==> config.mk <==
export PLATFORM = asap7
export DESIGN_NAME = freqdetector
export DESIGN_NICKNAME = d
export VERILOG_FILES = /design/src/rtl/freqdetector.sv
export SDC_FILE = /design/constraint.sdc
export NUM_CORES = 1
export LEC_CHECK = 0
export BUFFER_PORTS_ARGS = -buffer_cell BUFx2_ASAP7_75t_R
export CELL_PAD_IN_SITES_DETAIL_PLACEMENT = 1
export CELL_PAD_IN_SITES_GLOBAL_PLACEMENT = 1
export CORE_AREA = 1 1 11.2 15.4
export CORNER = TC
export CTS_BUF_LIST = BUFx4_ASAP7_75t_R BUFx8_ASAP7_75t_R
export DETAILED_ROUTE_END_ITERATION = 8
export DIE_AREA = 0 0 12.2 16.4
export GPL_ROUTABILITY_DRIVEN = 0
export PLACE_DENSITY_LB_ADDON = 0.1
export SYNTH_ARGS = -nofsm -noshare
export SYNTH_HDL_FRONTEND = slang
export SYNTH_SLANG_ARGS = --single-unit
export TNS_END_PERCENT = 30
==> constraint.sdc <==
# times in ps, capacitances in fF
create_clock -name lrclk -period 830 [get_ports lrclk]
set_input_delay 41.5 -clock lrclk [delete_from_list [all_inputs] [get_ports lrclk]]
set_output_delay 41.5 -clock lrclk [all_outputs]
set_load 2 [all_outputs]
==> src/rtl/freqdetector.sv <==
// Schmitt-trigger zero-crossing frequency estimator: measures the period between
// rising crossings and converts it to a phase increment with a restoring divider.
module freqdetector #(
    parameter int BITSIZE = 24,
    parameter int PHASESIZE = 16,
    parameter int PERIODSIZE = 16,
    parameter logic [BITSIZE-1:0] HYST = 24'h010000
) (
    input  logic                 lrclk,
    input  logic                 reset,
    input  logic [BITSIZE-1:0]   sample,
    output logic [PHASESIZE-1:0] freq,
    output logic                 freq_valid,
    output logic                 locked
);

    localparam int DW = $clog2(PHASESIZE + 1);
    localparam logic [DW-1:0] LAST = DW'(PHASESIZE);
    localparam logic [BITSIZE:0] MID = (BITSIZE + 1)'(1) << (BITSIZE - 1);
    localparam logic [BITSIZE:0] THR_HI = MID + {1'b0, HYST};
    localparam logic [BITSIZE:0] THR_LO = MID - {1'b0, HYST};

    typedef enum logic { CMP_LOW, CMP_HIGH } cmp_t;
    typedef enum logic { SEEK, COUNT } meas_t;
    typedef enum logic { DIV_IDLE, DIV_RUN } div_t;

    cmp_t  cmp_q, cmp_d;
    meas_t meas_q, meas_d;
    div_t  div_q, div_d;

    logic                  rise_q;
    logic [PERIODSIZE-1:0] cnt_q, cnt_d;
    logic [PERIODSIZE-1:0] per_q;
    logic [PERIODSIZE-1:0] rem_q, rem_nx;
    logic [PHASESIZE:0]    quo_q, quo_nx;
    logic [DW-1:0]         dcnt_q;
    logic [PERIODSIZE:0]   trial;
    logic                  ge;
    logic                  capture, timeout, start, finish;
    logic [BITSIZE:0]      sample_x;

    assign sample_x = {1'b0, sample};

    always_comb begin
        cmp_d = cmp_q;
        if (cmp_q == CMP_LOW && sample_x >= THR_HI)
            cmp_d = CMP_HIGH;
        else if (cmp_q == CMP_HIGH && sample_x < THR_LO)
            cmp_d = CMP_LOW;
    end

    // Period measurement: cnt counts cycles since the previous rising event.
    always_comb begin
        meas_d  = meas_q;
        cnt_d   = cnt_q;
        capture = 1'b0;
        timeout = 1'b0;
        case (meas_q)
            SEEK: begin
                if (rise_q) begin
                    meas_d = COUNT;
                    cnt_d  = PERIODSIZE'(1);
                end
            end
            COUNT: begin
                if (rise_q) begin
                    capture = 1'b1;
                    cnt_d   = PERIODSIZE'(1);
                end else if (cnt_q == '1) begin
                    timeout = 1'b1;
                    meas_d  = SEEK;
                    cnt_d   = '0;
                end else begin
                    cnt_d = cnt_q + PERIODSIZE'(1);
                end
            end
            default: meas_d = SEEK;
        endcase
    end

    // One quotient bit per cycle; the dividend 2^PHASESIZE is shifted out of quo_q.
    assign trial  = {rem_q, quo_q[PHASESIZE]};
    assign ge     = trial >= {1'b0, per_q};
    assign rem_nx = ge ? PERIODSIZE'(trial - {1'b0, per_q}) : trial[PERIODSIZE-1:0];
    assign quo_nx = {quo_q[PHASESIZE-1:0], ge};

    always_comb begin
        div_d  = div_q;
        start  = 1'b0;
        finish = 1'b0;
        case (div_q)
            DIV_IDLE: begin
                if (capture) begin
                    start = 1'b1;
                    div_d = DIV_RUN;
                end
            end
            DIV_RUN: begin
                if (timeout) begin
                    div_d = DIV_IDLE;
                end else if (dcnt_q == LAST) begin
                    finish = 1'b1;
                    div_d  = DIV_IDLE;
                end
            end
            default: div_d = DIV_IDLE;
        endcase
    end

    always_ff @(posedge lrclk) begin
        if (reset) begin
            cmp_q      <= CMP_LOW;
            rise_q     <= 1'b0;
            meas_q     <= SEEK;
            cnt_q      <= '0;
            div_q      <= DIV_IDLE;
            per_q      <= '0;
            rem_q      <= '0;
            quo_q      <= '0;
            dcnt_q     <= '0;
            freq       <= '0;
            freq_valid <= 1'b0;
            locked     <= 1'b0;
        end else begin
            cmp_q  <= cmp_d;
            rise_q <= (cmp_q == CMP_LOW) && (cmp_d == CMP_HIGH);
            meas_q <= meas_d;
            cnt_q  <= cnt_d;
            div_q  <= div_d;
            if (start) begin
                per_q  <= cnt_q;
                rem_q  <= '0;
                quo_q  <= {1'b1, {PHASESIZE{1'b0}}};
                dcnt_q <= '0;
            end else if (div_q == DIV_RUN) begin
                rem_q  <= rem_nx;
                quo_q  <= quo_nx;
                dcnt_q <= dcnt_q + DW'(1);
            end
            freq_valid <= finish;
            if (timeout) begin
                freq   <= '0;
                locked <= 1'b0;
            end else if (finish) begin
                freq   <= quo_nx[PHASESIZE-1:0];
                locked <= 1'b1;
            end
        end
    end

endmodule

## Word level (Yosys, flattened, before mapping)

Cells that the tools add are included.

- Bitwise gates (word level): 3
- Add/sub/neg operators: 3
- Equality and inequality tests: 3
- Mux-type cells: 25
- Magnitude comparators: 3
- Reductions and logical operators: 6

Operators by type and width:

| operator | count |
|---|---|
| 16-bit 2-to-1 mux | 4 |
| 17-bit 2-to-1 mux | 2 |
| 16-bit case mux with 2 select lines | 1 |
| 24-bit >= comparator, second input constant | 1 |
| 24-bit by 23-bit less-than comparator with 1-bit output, second input constant | 1 |
| 17-bit by 16-bit >= comparator with 1-bit output | 1 |
| 16-bit by 1-bit adder with 16-bit output, second input constant | 1 |
| 16-bit equality test, second input constant | 1 |
| 1-bit 2-to-1 mux | 16 |
| 16-bit subtractor | 1 |
| 5-bit by 1-bit adder with 5-bit output, second input constant | 1 |
| 5-bit equality test, second input constant | 1 |
| 1-bit case mux with 2 select lines | 2 |
| 2-bit OR reduction | 2 |
| 1-bit logical AND | 3 |
| 1-bit NOT | 3 |
| 2-bit inequality test, second input constant | 1 |
| 2-bit nonzero test | 1 |

- Output and inout bits: 18
- Flip-flop bits (word level): 92
- Input bits: 26

## Depth between registers and ports, before layout

Gate-level depths: netlist of the first run.

- Depth after elaboration: 6
- Mapped depth: 10
- Mapped depth without buffers: 10

## Worst setup path before layout of the first run

OpenSTA, ideal clock, no wires.

- Kind: register to register
- Start point: reg cnt_q[0]
- End point: reg freq[4]
- Required time: 814.6 ps
- Library setup time: 15.4 ps
- Clock period less this slack: 386.8 ps
- Arrival: 371.4 ps
- Stages on the path, launching flop included: 10
- Path slack: 443.2 ps
- Buffers on the path: 1
- Cells stage by stage: DFFHQNx1 OR3x1 OR4x1 OR4x1 OR4x2 NOR3x2 NOR2x2 BUFx3 AO221x1 INVx2

- Cells in the longest elaborated chain, start to end: 6
- Elaborated cells on any way between the ends: 7

RTL lines:

| what | RTL line | text |
|---|---|---|
| start: declaration | 32 | `logic [PERIODSIZE-1:0] cnt_q, cnt_d;` |
| start signal: assignment | 128 | `cnt_q <= cnt_d;` |
| 16-bit equality test * | 69 | `end else if (cnt_q == '1) begin` |
| 1-bit 2-to-1 mux * | 69 |  |
| 1-bit 2-to-1 mux * | 66 | `if (rise_q) begin` |
| 1-bit 2-to-1 mux * | 58 | `case (meas_q)` |
| 1-bit 2-to-1 mux | 99 | `if (timeout) begin` |
| 1-bit 2-to-1 mux | 91 | `case (div_q)` |
| end signal: assignment | 145 | `freq <= quo_nx[PHASESIZE-1:0];` |
| end: declaration | 12 | `output logic [PHASESIZE-1:0] freq,` |

Every way passes the cells marked *; elsewhere a longest branch is shown, timed or not.
A chain may end at the register's enable or synchronous reset.

## Worst setup path after layout of the first run

- Start point: reg cnt_q[0]
- End point: reg freq[7]

The elaborated chain is that of the path after synthesis.

==> impl_metrics.xml, run 1 <==
<?xml version="1.0" encoding="UTF-8"?>
<metrics>
  <group name="routing">
    <metric name="remaining_drc_errors" unit="">0</metric>
    <metric name="wirelength" unit="um">1390</metric>
    <metric name="m3_wirelength" unit="um">799</metric>
    <metric name="m4RoutedLength" unit="um">69</metric>
    <metric name="detailedRoute.firstIterationViolations" unit="">114</metric>
    <metric name="firstDrtPassIters" unit="">4</metric>
    <metric name="route.vias.total" unit="">4914</metric>
    <metric name="via_per_inst" unit="">6.94</metric>
    <metric name="drtAntennaViolNets" unit="">0</metric>
    <metric name="post_drt_wl_per_cell" unit="um">1.97</metric>
    <metric name="routedLengthm2" unit="um">509</metric>
  </group>
  <group name="sta">
    <metric name="timing.slew.headroom" unit="%">58.0</metric>
    <metric name="final-max-slew-violation-count" unit="">0</metric>
    <metric name="grt_setup_unrepaired" unit="">false</metric>
    <metric name="finalClockSkew" unit="ps">4.80</metric>
    <metric name="layout_worst_path_cycle_share" unit="%">50.8</metric>
    <metric name="timing.final.crit_period" unit="ps">422</metric>
    <metric name="timing_worst_slew_pin_value" unit="ps">134</metric>
    <metric name="max_frequency" unit="MHz">2370</metric>
    <metric name="finalSetupViolations" unit="">0</metric>
    <metric name="final_hold_viol_count" unit="">0</metric>
    <metric name="fin_tns_setup" unit="ps">0</metric>
  </group>
  <group name="grt">
    <metric name="grtUsageTotal" unit="%">8.79</metric>
    <metric name="grt_first_pass_wirelength" unit="um">2320</metric>
    <metric name="first_global_vias" unit="">5004</metric>
    <metric name="global_route_total_overflow" unit="">0</metric>
    <metric name="maximum_number_of_pins_on_one_net_before_global_route_repair" unit="">43</metric>
  </group>
  <group name="power_and_ir_drop">
    <metric name="power.combinational.fraction" unit="%">22.8</metric>
    <metric name="internal_power_component" unit="mW">0.189</metric>
    <metric name="power_frac_clock" unit="%">26.6</metric>
    <metric name="pd_cells" unit="nW/um2">3460</metric>
    <metric name="p_switching" unit="mW">0.0839</metric>
    <metric name="sequentialPowerShare" unit="%">50.6</metric>
    <metric name="power.ir.vdd_worst" unit="mV">1.20</metric>
    <metric name="leakagePower" unit="nW">74.2</metric>
    <metric name="netSwitchingFraction" unit="%">30.8</metric>
  </group>
  <group name="setup_path">
    <metric name="worst_setup_path_start_kind" unit="">register</metric>
    <metric name="critPathCaptureType" unit="">register</metric>
    <metric name="path_common_cell" unit="">OR4x1</metric>
    <metric name="critPathRequiredTime" unit="ps">893</metric>
    <metric name="cp_top_family" unit="">simple AND/OR/NAND/NOR gates</metric>
    <metric name="timing.critical_path.depth" unit="">8</metric>
    <metric name="cp.buffers_inverters" unit="">1</metric>
    <metric name="crit_path_cell_chain" unit="">OR3x1 &gt; OR4x1 &gt; OR4x1 &gt; OR4x2 &gt; NOR3x2 &gt; OR2x2 &gt; AO221x1 &gt; INVx2</metric>
    <metric name="critical_path.max_fanout" unit="">18</metric>
    <metric name="critical-path-max-stage-delay" unit="ps">68</metric>
    <metric name="timing.setup.critical_path_class" unit="">register to register</metric>
    <metric name="slowest_stage" unit="">DFFHQNx1</metric>
    <metric name="worstRegToRegCells" unit="">8</metric>
    <metric name="cp_data_arrival_time" unit="ps">485</metric>
  </group>
  <group name="yosys">
    <metric name="synth_largest_area_cell" unit="">DFFHQNx1</metric>
    <metric name="mapped_cells" unit="">584</metric>
    <metric name="synth.most_common_cell" unit="">DFFHQNx1</metric>
    <metric name="synth.top_cells.by_count" unit="">DFFHQNx1, INVx1, NAND2x1</metric>
    <metric name="yosysSeqAreaShare" unit="%">36.1</metric>
    <metric name="yosys_register_bits" unit="">92</metric>
    <metric name="synth_area_leaders" unit="">DFFHQNx1, OA211x2, NAND2x1, XNOR2x2, INVx1</metric>
    <metric name="post_synth_instance_area" unit="um2">74.3</metric>
    <metric name="asyncSetResetFlopFracSynth" unit="%">0</metric>
    <metric name="ys_warn_count" unit="">1</metric>
    <metric name="synth_top_flop_cell" unit="">DFFHQNx1</metric>
    <metric name="yosysUniqueCellTypes" unit="">40</metric>
    <metric name="nets_in_the_synthesized_netlist" unit="">611</metric>
    <metric name="postSynthAreaPerCell" unit="um2">0.127</metric>
    <metric name="post-synth-top-area-fraction" unit="%">36.1</metric>
  </group>
  <group name="clocking">
    <metric name="clkSinkCount" unit="">92</metric>
    <metric name="cts_buffer_depth" unit="">2</metric>
    <metric name="htree_levels" unit="">3</metric>
    <metric name="cts-buffers-inserted" unit="">9</metric>
    <metric name="cts_tree" unit="">done</metric>
    <metric name="post-cts-setup-buffer-count" unit="">0</metric>
    <metric name="clk_root_buffer_cell" unit="">BUFx4</metric>
    <metric name="clk_pin_slew_worst_paths" unit="ps">30</metric>
    <metric name="clk-insertion-delay-late" unit="ps">66</metric>
  </group>
  <group name="final_layout">
    <metric name="multi_input_comb_area" unit="um2">40.8</metric>
    <metric name="antennaDiodeCount" unit="">0</metric>
    <metric name="layout-drive-gt1-share" unit="%">34.6</metric>
    <metric name="flow.area_growth_from_synthesis" unit="%">6.32</metric>
    <metric name="flip_flop_and_latch_area" unit="um2">26.8</metric>
    <metric name="num-fill-cells" unit="">1040</metric>
    <metric name="finish.cell_count_without_fillers" unit="">708</metric>
    <metric name="nNetsFinal" unit="">624</metric>
  </group>
  <group name="floorplanning">
    <metric name="design.core.area" unit="um2">145</metric>
    <metric name="top_level_ports" unit="">44</metric>
    <metric name="initial_core_util" unit="%">51.1</metric>
    <metric name="total_die_area" unit="um2">200</metric>
    <metric name="die_height" unit="um">16.4</metric>
    <metric name="placementRows" unit="">53</metric>
    <metric name="overall_die_width" unit="um">12.2</metric>
  </group>
  <group name="hold_path">
    <metric name="timing.hold.worst.class" unit="">input port to register</metric>
    <metric name="worst_hold_path.num_cells" unit="">3</metric>
  </group>
  <group name="place">
    <metric name="port-buffer-count" unit="">27</metric>
    <metric name="cell_total_after_placement" unit="">691</metric>
    <metric name="dpl.hpwl" unit="um">1040</metric>
  </group>
  <group name="run_status">
    <metric name="outcome" unit="">finished, final reports clean</metric>
  </group>
  <group name="job">
    <metric name="max_cap_violations" unit="">0</metric>
  </group>
</metrics>
[final cells by class]
type | count | area share [%]
clock buffer | 9 | 1.16
tap | 106 | 3.92
sequential | 92 | 34.0
clock inverter | 7 | 1.05
inverter | 90 | 5.15
multi-input combinational | 372 | 51.7
timing repair buffer | 32 | 3.03
[cell families (layout without fill, tap and decap cells)]
logic type / count (synthesis) / count (layout) / share of synthesized area, %
flops: 92 / 92 / 36.1
simple gates: 175 / 175 / 21.7
xor+xnor: 32 / 32 / 6.91
compound gates: 159 / 159 / 25.3
fa+ha+maj: 6 / 6 / 1.16
buf+inv: 120 / 138 / 8.89
[state kept, by name, summed over array words and instances, names as in the netlist]
name / cells
rem_q: 16
locked: 1
quo_q: 17
rise_q: 1
freq: 16
dcnt_q: 5
freq_valid: 1
per_q: 16
div_q: 1
meas_q: 1
cnt_q: 16
cmp_q: 1
[through the flow]
stage               hold slack, ps  instance area [um2]  worst slack, ps  utilization (%)  power, mW
floorplan                     46.5                 74.3              443                -      0.201
global placement              54.0                 77.1              415             53.1      0.205
detailed placement            56.3                 77.1              414             53.1      0.206
CTS                           7.38                 79.0              408             54.3      0.274
global route                  5.51                 79.0              396             54.3      0.281
finish                        10.2                 79.0              408             54.3      0.273
[per-layer routing]
| layer | global-route usage [%] | share of wire (%) |
|---|---|---|
| M2 | 17.1 | 37 |
| M3 | 21.1 | 57 |
| M4 | 2.09 | 5.0 |
| M5 | 1.58 | 1.1 |
| M6 | 0 | 0 |
| M7 | 0 | 0 |
[final timing paths]
kind,slack (ps),from,end
worst max-delay path,408,cnt_q[0],freq[7]
worst min-delay path,10,sample[23],rise_q
worst max register to register,408,cnt_q[0],freq[7]
worst min register to register,54,locked,locked
[cells in the final DEF (no fill, tap or decap), drive strengths merged]
cell type / n
INV: 96
DFFHQN: 92
NAND2: 55
OA211: 53
BUF: 41
AO21: 29
OR3: 26
XNOR2: 25
AND3: 24
AND2: 23
OA21: 17
AO221: 17
NOR2: 16
AOI21: 14
OR2: 11
OR4: 9
OAI21: 8
AO32: 7
XOR2: 7
AND4: 5
MAJ: 5
OA31: 4
AO22: 3
OAI22: 3
NAND3: 2
AOI221: 2
NOR3: 2
OA222: 1
AND5: 1
OA33: 1
OR5: 1
FA: 1
CKINVDC: 1
[repair_timing]
action,4_1_cts,5_1_grt
hold endpoints to repair,1,0
hold buffers,1,0
resized for setup,0,0
[worst min-delay path, delay by kind of cell]
kind | cells | cell delay [ps]
AND/OR/NAND/NOR | 1 | 17
buffers and inverters | 2 | 34
[power by group through the flow]
stage / registers (mW) / clock network [mW] / logic [mW]
CTS: 0.138 / 0.0740 / 0.0622
finish: 0.138 / 0.0726 / 0.0621
floorplan: 0.143 / 0 / 0.0576
global placement: 0.144 / 0 / 0.0612
detailed placement: 0.144 / 0 / 0.0619
global route: 0.138 / 0.0776 / 0.0650
Note: power is estimated with default switching activity, not from simulation.
==> run 2: changes to the inputs <==
--- a/config.mk
+++ b/config.mk
@@ -8,11 +8,11 @@
 export BUFFER_PORTS_ARGS = -buffer_cell BUFx2_ASAP7_75t_R
 export CELL_PAD_IN_SITES_DETAIL_PLACEMENT = 1
 export CELL_PAD_IN_SITES_GLOBAL_PLACEMENT = 1
-export CORE_AREA = 1 1 11.2 15.4
+export CORE_AREA = 1 1 12 16.5
 export CORNER = TC
 export CTS_BUF_LIST = BUFx4_ASAP7_75t_R BUFx8_ASAP7_75t_R
 export DETAILED_ROUTE_END_ITERATION = 8
-export DIE_AREA = 0 0 12.2 16.4
+export DIE_AREA = 0 0 13 17.5
 export GPL_ROUTABILITY_DRIVEN = 0
 export PLACE_DENSITY_LB_ADDON = 0.1
 export SYNTH_ARGS = -nofsm -noshare
==> constraint.sdc (replaced) <==
# times in ps, capacitances in fF
create_clock -name lrclk -period 355 [get_ports lrclk]
set_input_delay 17.75 -clock lrclk [delete_from_list [all_inputs] [get_ports lrclk]]
set_output_delay 17.75 -clock lrclk [all_outputs]
set_load 2 [all_outputs]
==> impl_metrics.xml, run 2 (synthesis gave the netlist of run 1 again) <==
<?xml version="1.0" encoding="UTF-8"?>
<metrics>
  <group name="final_layout">
    <metric name="layout-drive-gt1-share" unit="%">40.0</metric>
    <metric name="finish.cell_count_without_fillers" unit="">771</metric>
    <metric name="final_common_cell" unit="">DFFHQNx1</metric>
    <metric name="final_cell_mix" unit="">DFFHQNx1, INVx1, NAND2x1</metric>
    <metric name="largest_reg_flops" unit="">17</metric>
    <metric name="top_register" unit="">quo_q</metric>
    <metric name="flow.area_growth_from_synthesis" unit="%">14.2</metric>
    <metric name="nNetsFinal" unit="">679</metric>
    <metric name="antennaDiodeCount" unit="">0</metric>
  </group>
  <group name="sta">
    <metric name="grt_setup_unrepaired" unit="">true</metric>
    <metric name="finalSetupViolations" unit="">27</metric>
    <metric name="finalClockSkew" unit="ps">5.99</metric>
    <metric name="final_hold_viol_count" unit="">0</metric>
    <metric name="layout_worst_path_cycle_share" unit="%">104</metric>
    <metric name="final-max-slew-violation-count" unit="">0</metric>
    <metric name="timing.slew.headroom" unit="%">70.9</metric>
    <metric name="finalWorstSetupSlack" unit="ps">-14.8</metric>
    <metric name="fin_tns_setup" unit="ps">-296</metric>
    <metric name="max_frequency" unit="MHz">2700</metric>
    <metric name="timing.final.crit_period" unit="ps">370</metric>
    <metric name="timing_worst_slew_pin_value" unit="ps">93.1</metric>
  </group>
  <group name="setup_path">
    <metric name="crit_path_cell_chain" unit="">OR3x1 &gt; OR4x1 &gt; OR4x1 &gt; OR4x2 &gt; NOR3x2 &gt; OR2x4 &gt; AO221x1 &gt; INVx2</metric>
    <metric name="cp_top_family" unit="">simple AND/OR/NAND/NOR gates</metric>
    <metric name="critical-path-max-stage-delay" unit="ps">61</metric>
    <metric name="path_common_cell" unit="">OR4x1</metric>
    <metric name="slowest_stage" unit="">DFFHQNx1</metric>
    <metric name="critical_path.max_fanout" unit="">17</metric>
    <metric name="cp_data_arrival_time" unit="ps">436</metric>
    <metric name="timing.setup.critical_path_class" unit="">register to register</metric>
    <metric name="setup_slack_of_the_worst_register_to_register_path" unit="ps">-15</metric>
    <metric name="worst_setup_path_start_kind" unit="">register</metric>
    <metric name="critPathRequiredTime" unit="ps">421</metric>
    <metric name="critPathCaptureType" unit="">register</metric>
    <metric name="cp.buffers_inverters" unit="">1</metric>
  </group>
  <group name="grt">
    <metric name="maximum_number_of_pins_on_one_net_before_global_route_repair" unit="">37</metric>
    <metric name="grt_first_pass_wirelength" unit="um">2550</metric>
    <metric name="grtUsageTotal" unit="%">8.85</metric>
    <metric name="first_global_vias" unit="">5323</metric>
    <metric name="global_route_total_overflow" unit="">0</metric>
  </group>
  <group name="routing">
    <metric name="routedLengthm2" unit="um">564</metric>
    <metric name="via_per_inst" unit="">6.85</metric>
    <metric name="m4RoutedLength" unit="um">65</metric>
    <metric name="firstDrtPassIters" unit="">3</metric>
    <metric name="detailedRoute.firstIterationViolations" unit="">117</metric>
    <metric name="route.vias.total" unit="">5283</metric>
    <metric name="remaining_drc_errors" unit="">0</metric>
    <metric name="m3_wirelength" unit="um">952</metric>
    <metric name="wirelength" unit="um">1620</metric>
    <metric name="drtAntennaViolNets" unit="">0</metric>
    <metric name="post_drt_wl_per_cell" unit="um">2.10</metric>
    <metric name="top_layer" unit="">M5</metric>
  </group>
  <group name="clocking">
    <metric name="htree_levels" unit="">3</metric>
    <metric name="clk_pin_slew_worst_paths" unit="ps">32</metric>
    <metric name="clkSinkCount" unit="">92</metric>
    <metric name="clk-insertion-delay-late" unit="ps">68</metric>
    <metric name="cts_tree" unit="">done</metric>
    <metric name="cts_buffer_depth" unit="">2</metric>
    <metric name="clk_root_buffer_cell" unit="">BUFx4</metric>
    <metric name="cts-buffers-inserted" unit="">9</metric>
  </group>
  <group name="run_status">
    <metric name="outcome" unit="">finished with violations</metric>
    <metric name="violations" unit="">negative setup slack</metric>
  </group>
  <group name="power_and_ir_drop">
    <metric name="power.ir.vdd_worst" unit="mV">3.48</metric>
    <metric name="pd_cells" unit="nW/um2">7910</metric>
    <metric name="leakagePower" unit="nW">84.1</metric>
  </group>
  <group name="floorplanning">
    <metric name="overall_die_width" unit="um">13</metric>
    <metric name="total_die_area" unit="um2">228</metric>
    <metric name="top_level_ports" unit="">44</metric>
    <metric name="design.core.area" unit="um2">169</metric>
    <metric name="die_height" unit="um">17.5</metric>
    <metric name="placementRows" unit="">57</metric>
    <metric name="initial_core_util" unit="%">44.0</metric>
  </group>
  <group name="place">
    <metric name="dpl.hpwl" unit="um">1200</metric>
    <metric name="cell_total_after_placement" unit="">744</metric>
    <metric name="port-buffer-count" unit="">27</metric>
  </group>
  <group name="hold_path">
    <metric name="timing.hold.worst.class" unit="">input port to register</metric>
  </group>
  <group name="job">
    <metric name="max_cap_violations" unit="">0</metric>
  </group>
</metrics>
[run 2: worst min-delay path, cell delays in order]
cell and delay [ps]:
BUFx2 13, BUFx2 18, BUFx3 33, AOI21x1 13
[run 2: what timing repair did]
item	in CTS	in global routing
hold endpoints to repair	6	1
pin swaps	10	7
hold buffers	6	2
cloned	1	1
setup buffers	1	0
endpoints found under the setup margin	31	32
gates resized for setup	1	3
[run 2: layout make-up]
| class | count | area [um2] |
|---|---|---|
| Sequential cell | 92 | 26.8 |
| Tap cell | 114 | 3.32 |
| Multi-Input combinational cell | 374 | 41.2 |
| Fill cell | 1174 | 83.9 |
| Inverter | 90 | 4.07 |
| Timing Repair Buffer | 85 | 7.10 |
| Clock buffer | 9 | 0.919 |
| Clock inverter | 7 | 1.33 |
[run 2: stage by stage]
stage / power [mW] / hold slack (ps) / worst slack [ps] / cell area, um2 / utilization [%]
final: 0.670 / 12.5 / -14.8 / 84.8 / 50.2
after global routing: 0.689 / 11.6 / -21.1 / 84.8 / 50.2
after CTS: 0.671 / 0.774 / -12.9 / 84.4 / 50.0
after detailed placement: 0.500 / 44.0 / -11.9 / 81.4 / 48.3
after global placement: 0.499 / 42.5 / -8.72 / 81.4 / 48.3
after floorplan: 0.469 / 22.8 / -25.1 / 74.3 / -
[run 2: report_power, final]
part	total (mW)	internal, mW	switching [mW]
registers	0.322	0.314	0.00732
logic	0.169	0.0876	0.0812
clock network	0.180	0.0582	0.122
total	0.670	0.460	0.210
[run 2: routing by layer]
layer  global-route usage [%]  up-vias
M7                          0        -
M6                          0        0
M5                       2.83        0
M4                       1.65       24
M3                       21.6      139
M2                       16.1     2976
M1                          -     2144
[run 2: worst paths after layout]
check,cells past startpoint,from,end
max,8,cnt_q[0],freq[11]
min,4,reset,cnt_q[9]
max reg2reg,8,cnt_q[0],freq[11]
min reg2reg,1,locked,locked
==> run 3: changes to the inputs <==
--- a/config.mk
+++ b/config.mk
@@ -15,6 +15,7 @@
 export DIE_AREA = 0 0 13 17.5
 export GPL_ROUTABILITY_DRIVEN = 0
 export PLACE_DENSITY_LB_ADDON = 0.1
+export SETUP_SLACK_MARGIN = 20.0
 export SYNTH_ARGS = -nofsm -noshare
 export SYNTH_HDL_FRONTEND = slang
 export SYNTH_SLANG_ARGS = --single-unit
==> impl_metrics.xml, run 3 (synthesis gave the netlist of run 1 again) <==
<?xml version="1.0" encoding="UTF-8"?>
<metrics>
  <group name="grt">
    <metric name="grt_first_pass_wirelength" unit="um">2380</metric>
    <metric name="first_global_vias" unit="">5066</metric>
    <metric name="global_route_total_overflow" unit="">0</metric>
    <metric name="maximum_number_of_pins_on_one_net_before_global_route_repair" unit="">36</metric>
    <metric name="grtUsageTotal" unit="%">8.24</metric>
  </group>
  <group name="power_and_ir_drop">
    <metric name="design_power_total" unit="mW">0.648</metric>
    <metric name="leakagePower" unit="nW">82.6</metric>
    <metric name="pd_cells" unit="nW/um2">7780</metric>
    <metric name="power.ir.vdd_worst" unit="mV">3.64</metric>
  </group>
  <group name="clocking">
    <metric name="clk-insertion-delay-late" unit="ps">67</metric>
    <metric name="cts-buffers-inserted" unit="">9</metric>
    <metric name="clk_pin_slew_worst_paths" unit="ps">28</metric>
    <metric name="clkSinkCount" unit="">92</metric>
    <metric name="clk_root_buffer_cell" unit="">BUFx4</metric>
    <metric name="cts_buffer_depth" unit="">2</metric>
    <metric name="cts_tree" unit="">done</metric>
    <metric name="htree_levels" unit="">3</metric>
  </group>
  <group name="place">
    <metric name="port-buffer-count" unit="">27</metric>
    <metric name="cell_total_after_placement" unit="">735</metric>
    <metric name="detailedPlace.worstSlack" unit="ps">-7.42</metric>
    <metric name="dpl.hpwl" unit="um">1110</metric>
    <metric name="postPlaceCellArea" unit="um2">80.6</metric>
  </group>
  <group name="routing">
    <metric name="detailedRoute.firstIterationViolations" unit="">118</metric>
    <metric name="drtAntennaViolNets" unit="">0</metric>
    <metric name="firstDrtPassIters" unit="">4</metric>
    <metric name="via_per_inst" unit="">6.77</metric>
    <metric name="routedLengthm2" unit="um">531</metric>
    <metric name="post_drt_wl_per_cell" unit="um">1.94</metric>
    <metric name="remaining_drc_errors" unit="">0</metric>
    <metric name="m3_wirelength" unit="um">850</metric>
    <metric name="wirelength" unit="um">1470</metric>
    <metric name="route.vias.total" unit="">5130</metric>
    <metric name="m4RoutedLength" unit="um">68</metric>
  </group>
  <group name="run_status">
    <metric name="violations" unit="">negative setup slack</metric>
    <metric name="outcome" unit="">finished with violations</metric>
  </group>
  <group name="sta">
    <metric name="final_hold_viol_count" unit="">0</metric>
    <metric name="final-max-slew-violation-count" unit="">0</metric>
    <metric name="finalSetupViolations" unit="">15</metric>
    <metric name="finalClockSkew" unit="ps">5.15</metric>
    <metric name="fin_tns_setup" unit="ps">-27.8</metric>
    <metric name="max_frequency" unit="MHz">2800</metric>
    <metric name="finalWorstSetupSlack" unit="ps">-2.77</metric>
    <metric name="layout_worst_path_cycle_share" unit="%">101</metric>
    <metric name="timing.slew.headroom" unit="%">65.5</metric>
    <metric name="timing.final.crit_period" unit="ps">358</metric>
    <metric name="grt_setup_unrepaired" unit="">true</metric>
    <metric name="timing_worst_slew_pin_value" unit="ps">110</metric>
  </group>
  <group name="setup_path">
    <metric name="critical_path.max_fanout" unit="">8</metric>
    <metric name="critical-path-max-stage-delay" unit="ps">57</metric>
    <metric name="path_common_cell" unit="">OR4x1</metric>
    <metric name="slowest_stage" unit="">DFFHQNx1</metric>
    <metric name="worst_setup_path_start_kind" unit="">register</metric>
    <metric name="timing.setup.critical_path_class" unit="">register to register</metric>
    <metric name="setup_slack_of_the_worst_register_to_register_path" unit="ps">-3</metric>
    <metric name="cp_data_arrival_time" unit="ps">413</metric>
    <metric name="critPathRequiredTime" unit="ps">410</metric>
    <metric name="crit_path_cell_chain" unit="">OR3x1 &gt; OR4x1 &gt; OR4x1 &gt; OR4x2 &gt; NOR3x2 &gt; NOR2x2 &gt; AO221x1 &gt; INVx2</metric>
    <metric name="critPathCaptureType" unit="">register</metric>
    <metric name="worstRegToRegCells" unit="">8</metric>
  </group>
  <group name="floorplanning">
    <metric name="total_die_area" unit="um2">228</metric>
    <metric name="top_level_ports" unit="">44</metric>
    <metric name="die_height" unit="um">17.5</metric>
    <metric name="design.core.area" unit="um2">169</metric>
    <metric name="placementRows" unit="">57</metric>
    <metric name="initial_core_util" unit="%">44.0</metric>
    <metric name="overall_die_width" unit="um">13</metric>
  </group>
  <group name="final_layout">
    <metric name="layout-drive-gt1-share" unit="%">39.6</metric>
    <metric name="nNetsFinal" unit="">666</metric>
    <metric name="flow.area_growth_from_synthesis" unit="%">12.2</metric>
    <metric name="multi_input_comb_area" unit="um2">41.5</metric>
    <metric name="largest_reg_flops" unit="">17</metric>
    <metric name="flip_flop_and_latch_area" unit="um2">26.8</metric>
    <metric name="num-fill-cells" unit="">1167</metric>
    <metric name="finish.cell_count_without_fillers" unit="">758</metric>
    <metric name="final_design_area_no_fill" unit="um2">83.3</metric>
    <metric name="final_common_cell" unit="">DFFHQNx1</metric>
    <metric name="antennaDiodeCount" unit="">0</metric>
    <metric name="top_register" unit="">quo_q</metric>
    <metric name="final_cell_mix" unit="">DFFHQNx1, INVx1, NAND2x1</metric>
  </group>
  <group name="hold_path">
    <metric name="worst_hold_path.num_cells" unit="">4</metric>
    <metric name="timing.hold.worst.class" unit="">input port to register</metric>
  </group>
  <group name="job">
    <metric name="max_cap_violations" unit="">0</metric>
  </group>
</metrics>
## run 3: cell types whose count changed in the layout (fill, tap and decap cells not counted), moves of 2 or more
cell,before,now
BUFx3,47,36
INVx2,9,15
BUFx2,35,31
BUFx6f,3,5
CKINVDCx5p33,2,0
INVx1,81,79
INVx4,3,1
## run 3: critical path: cells and delay by family (launching register included)
family	cells	cell delay, ps
compound gates	1	39
simple gates	6	236
flops	1	57
buf+inv	1	8
## run 3: layer usage
layer / part of all wire (%) / track usage [%]
M7: 0 / 0
M6: 0 / 0
M5: 1.5 / 1.97
M4: 4.6 / 1.84
M3: 58 / 19.9
M2: 36 / 15.6
## run 3: path summary, 6_finish.rpt
kind	startpoint	end
hold reg to reg	locked	locked
setup / recovery	cnt_q[0]	freq[5]
hold / removal	sample[16]	cmp_q
setup reg to reg	cnt_q[0]	freq[5]
## run 3: repair_timing
| item | in CTS | in global routing |
|---|---|---|
| hold buffers | 4 | 0 |
| pin swaps | 60 | 24 |
| endpoints found under the setup margin | 44 | 48 |
| endpoints found under the hold margin | 7 | 0 |
| setup buffers | 1 | 0 |
| cloned | 2 | 0 |
| resized for setup | 12 | 2 |
## run 3: report_power, final
group / internal, mW / leakage [nW] / switching [mW]
clock: 0.0533 / 1.61 / 0.108
combinational: 0.0849 / 60.7 / 0.0797
sequential: 0.315 / 20.3 / 0.00729
total: 0.453 / 82.6 / 0.195
## run 3: cell type report
class | count | share of cell area (%)
Sequential cell | 92 | 32.2
Tap cell | 114 | 3.99
Multi-Input combinational cell | 374 | 49.8
Inverter | 90 | 4.92
Clock inverter | 7 | 0.613
Timing Repair Buffer | 72 | 7.37
Clock buffer | 9 | 1.10
## run 3: through the flow
step	hold WS [ps]	utilization (%)
3_3_place_gp	42.1	47.8
2_1_floorplan	22.8	-
3_5_place_dp	42.5	47.8
4_1_cts	2.19	49.3
6_report	4.45	49.4
5_1_grt	0.588	49.4
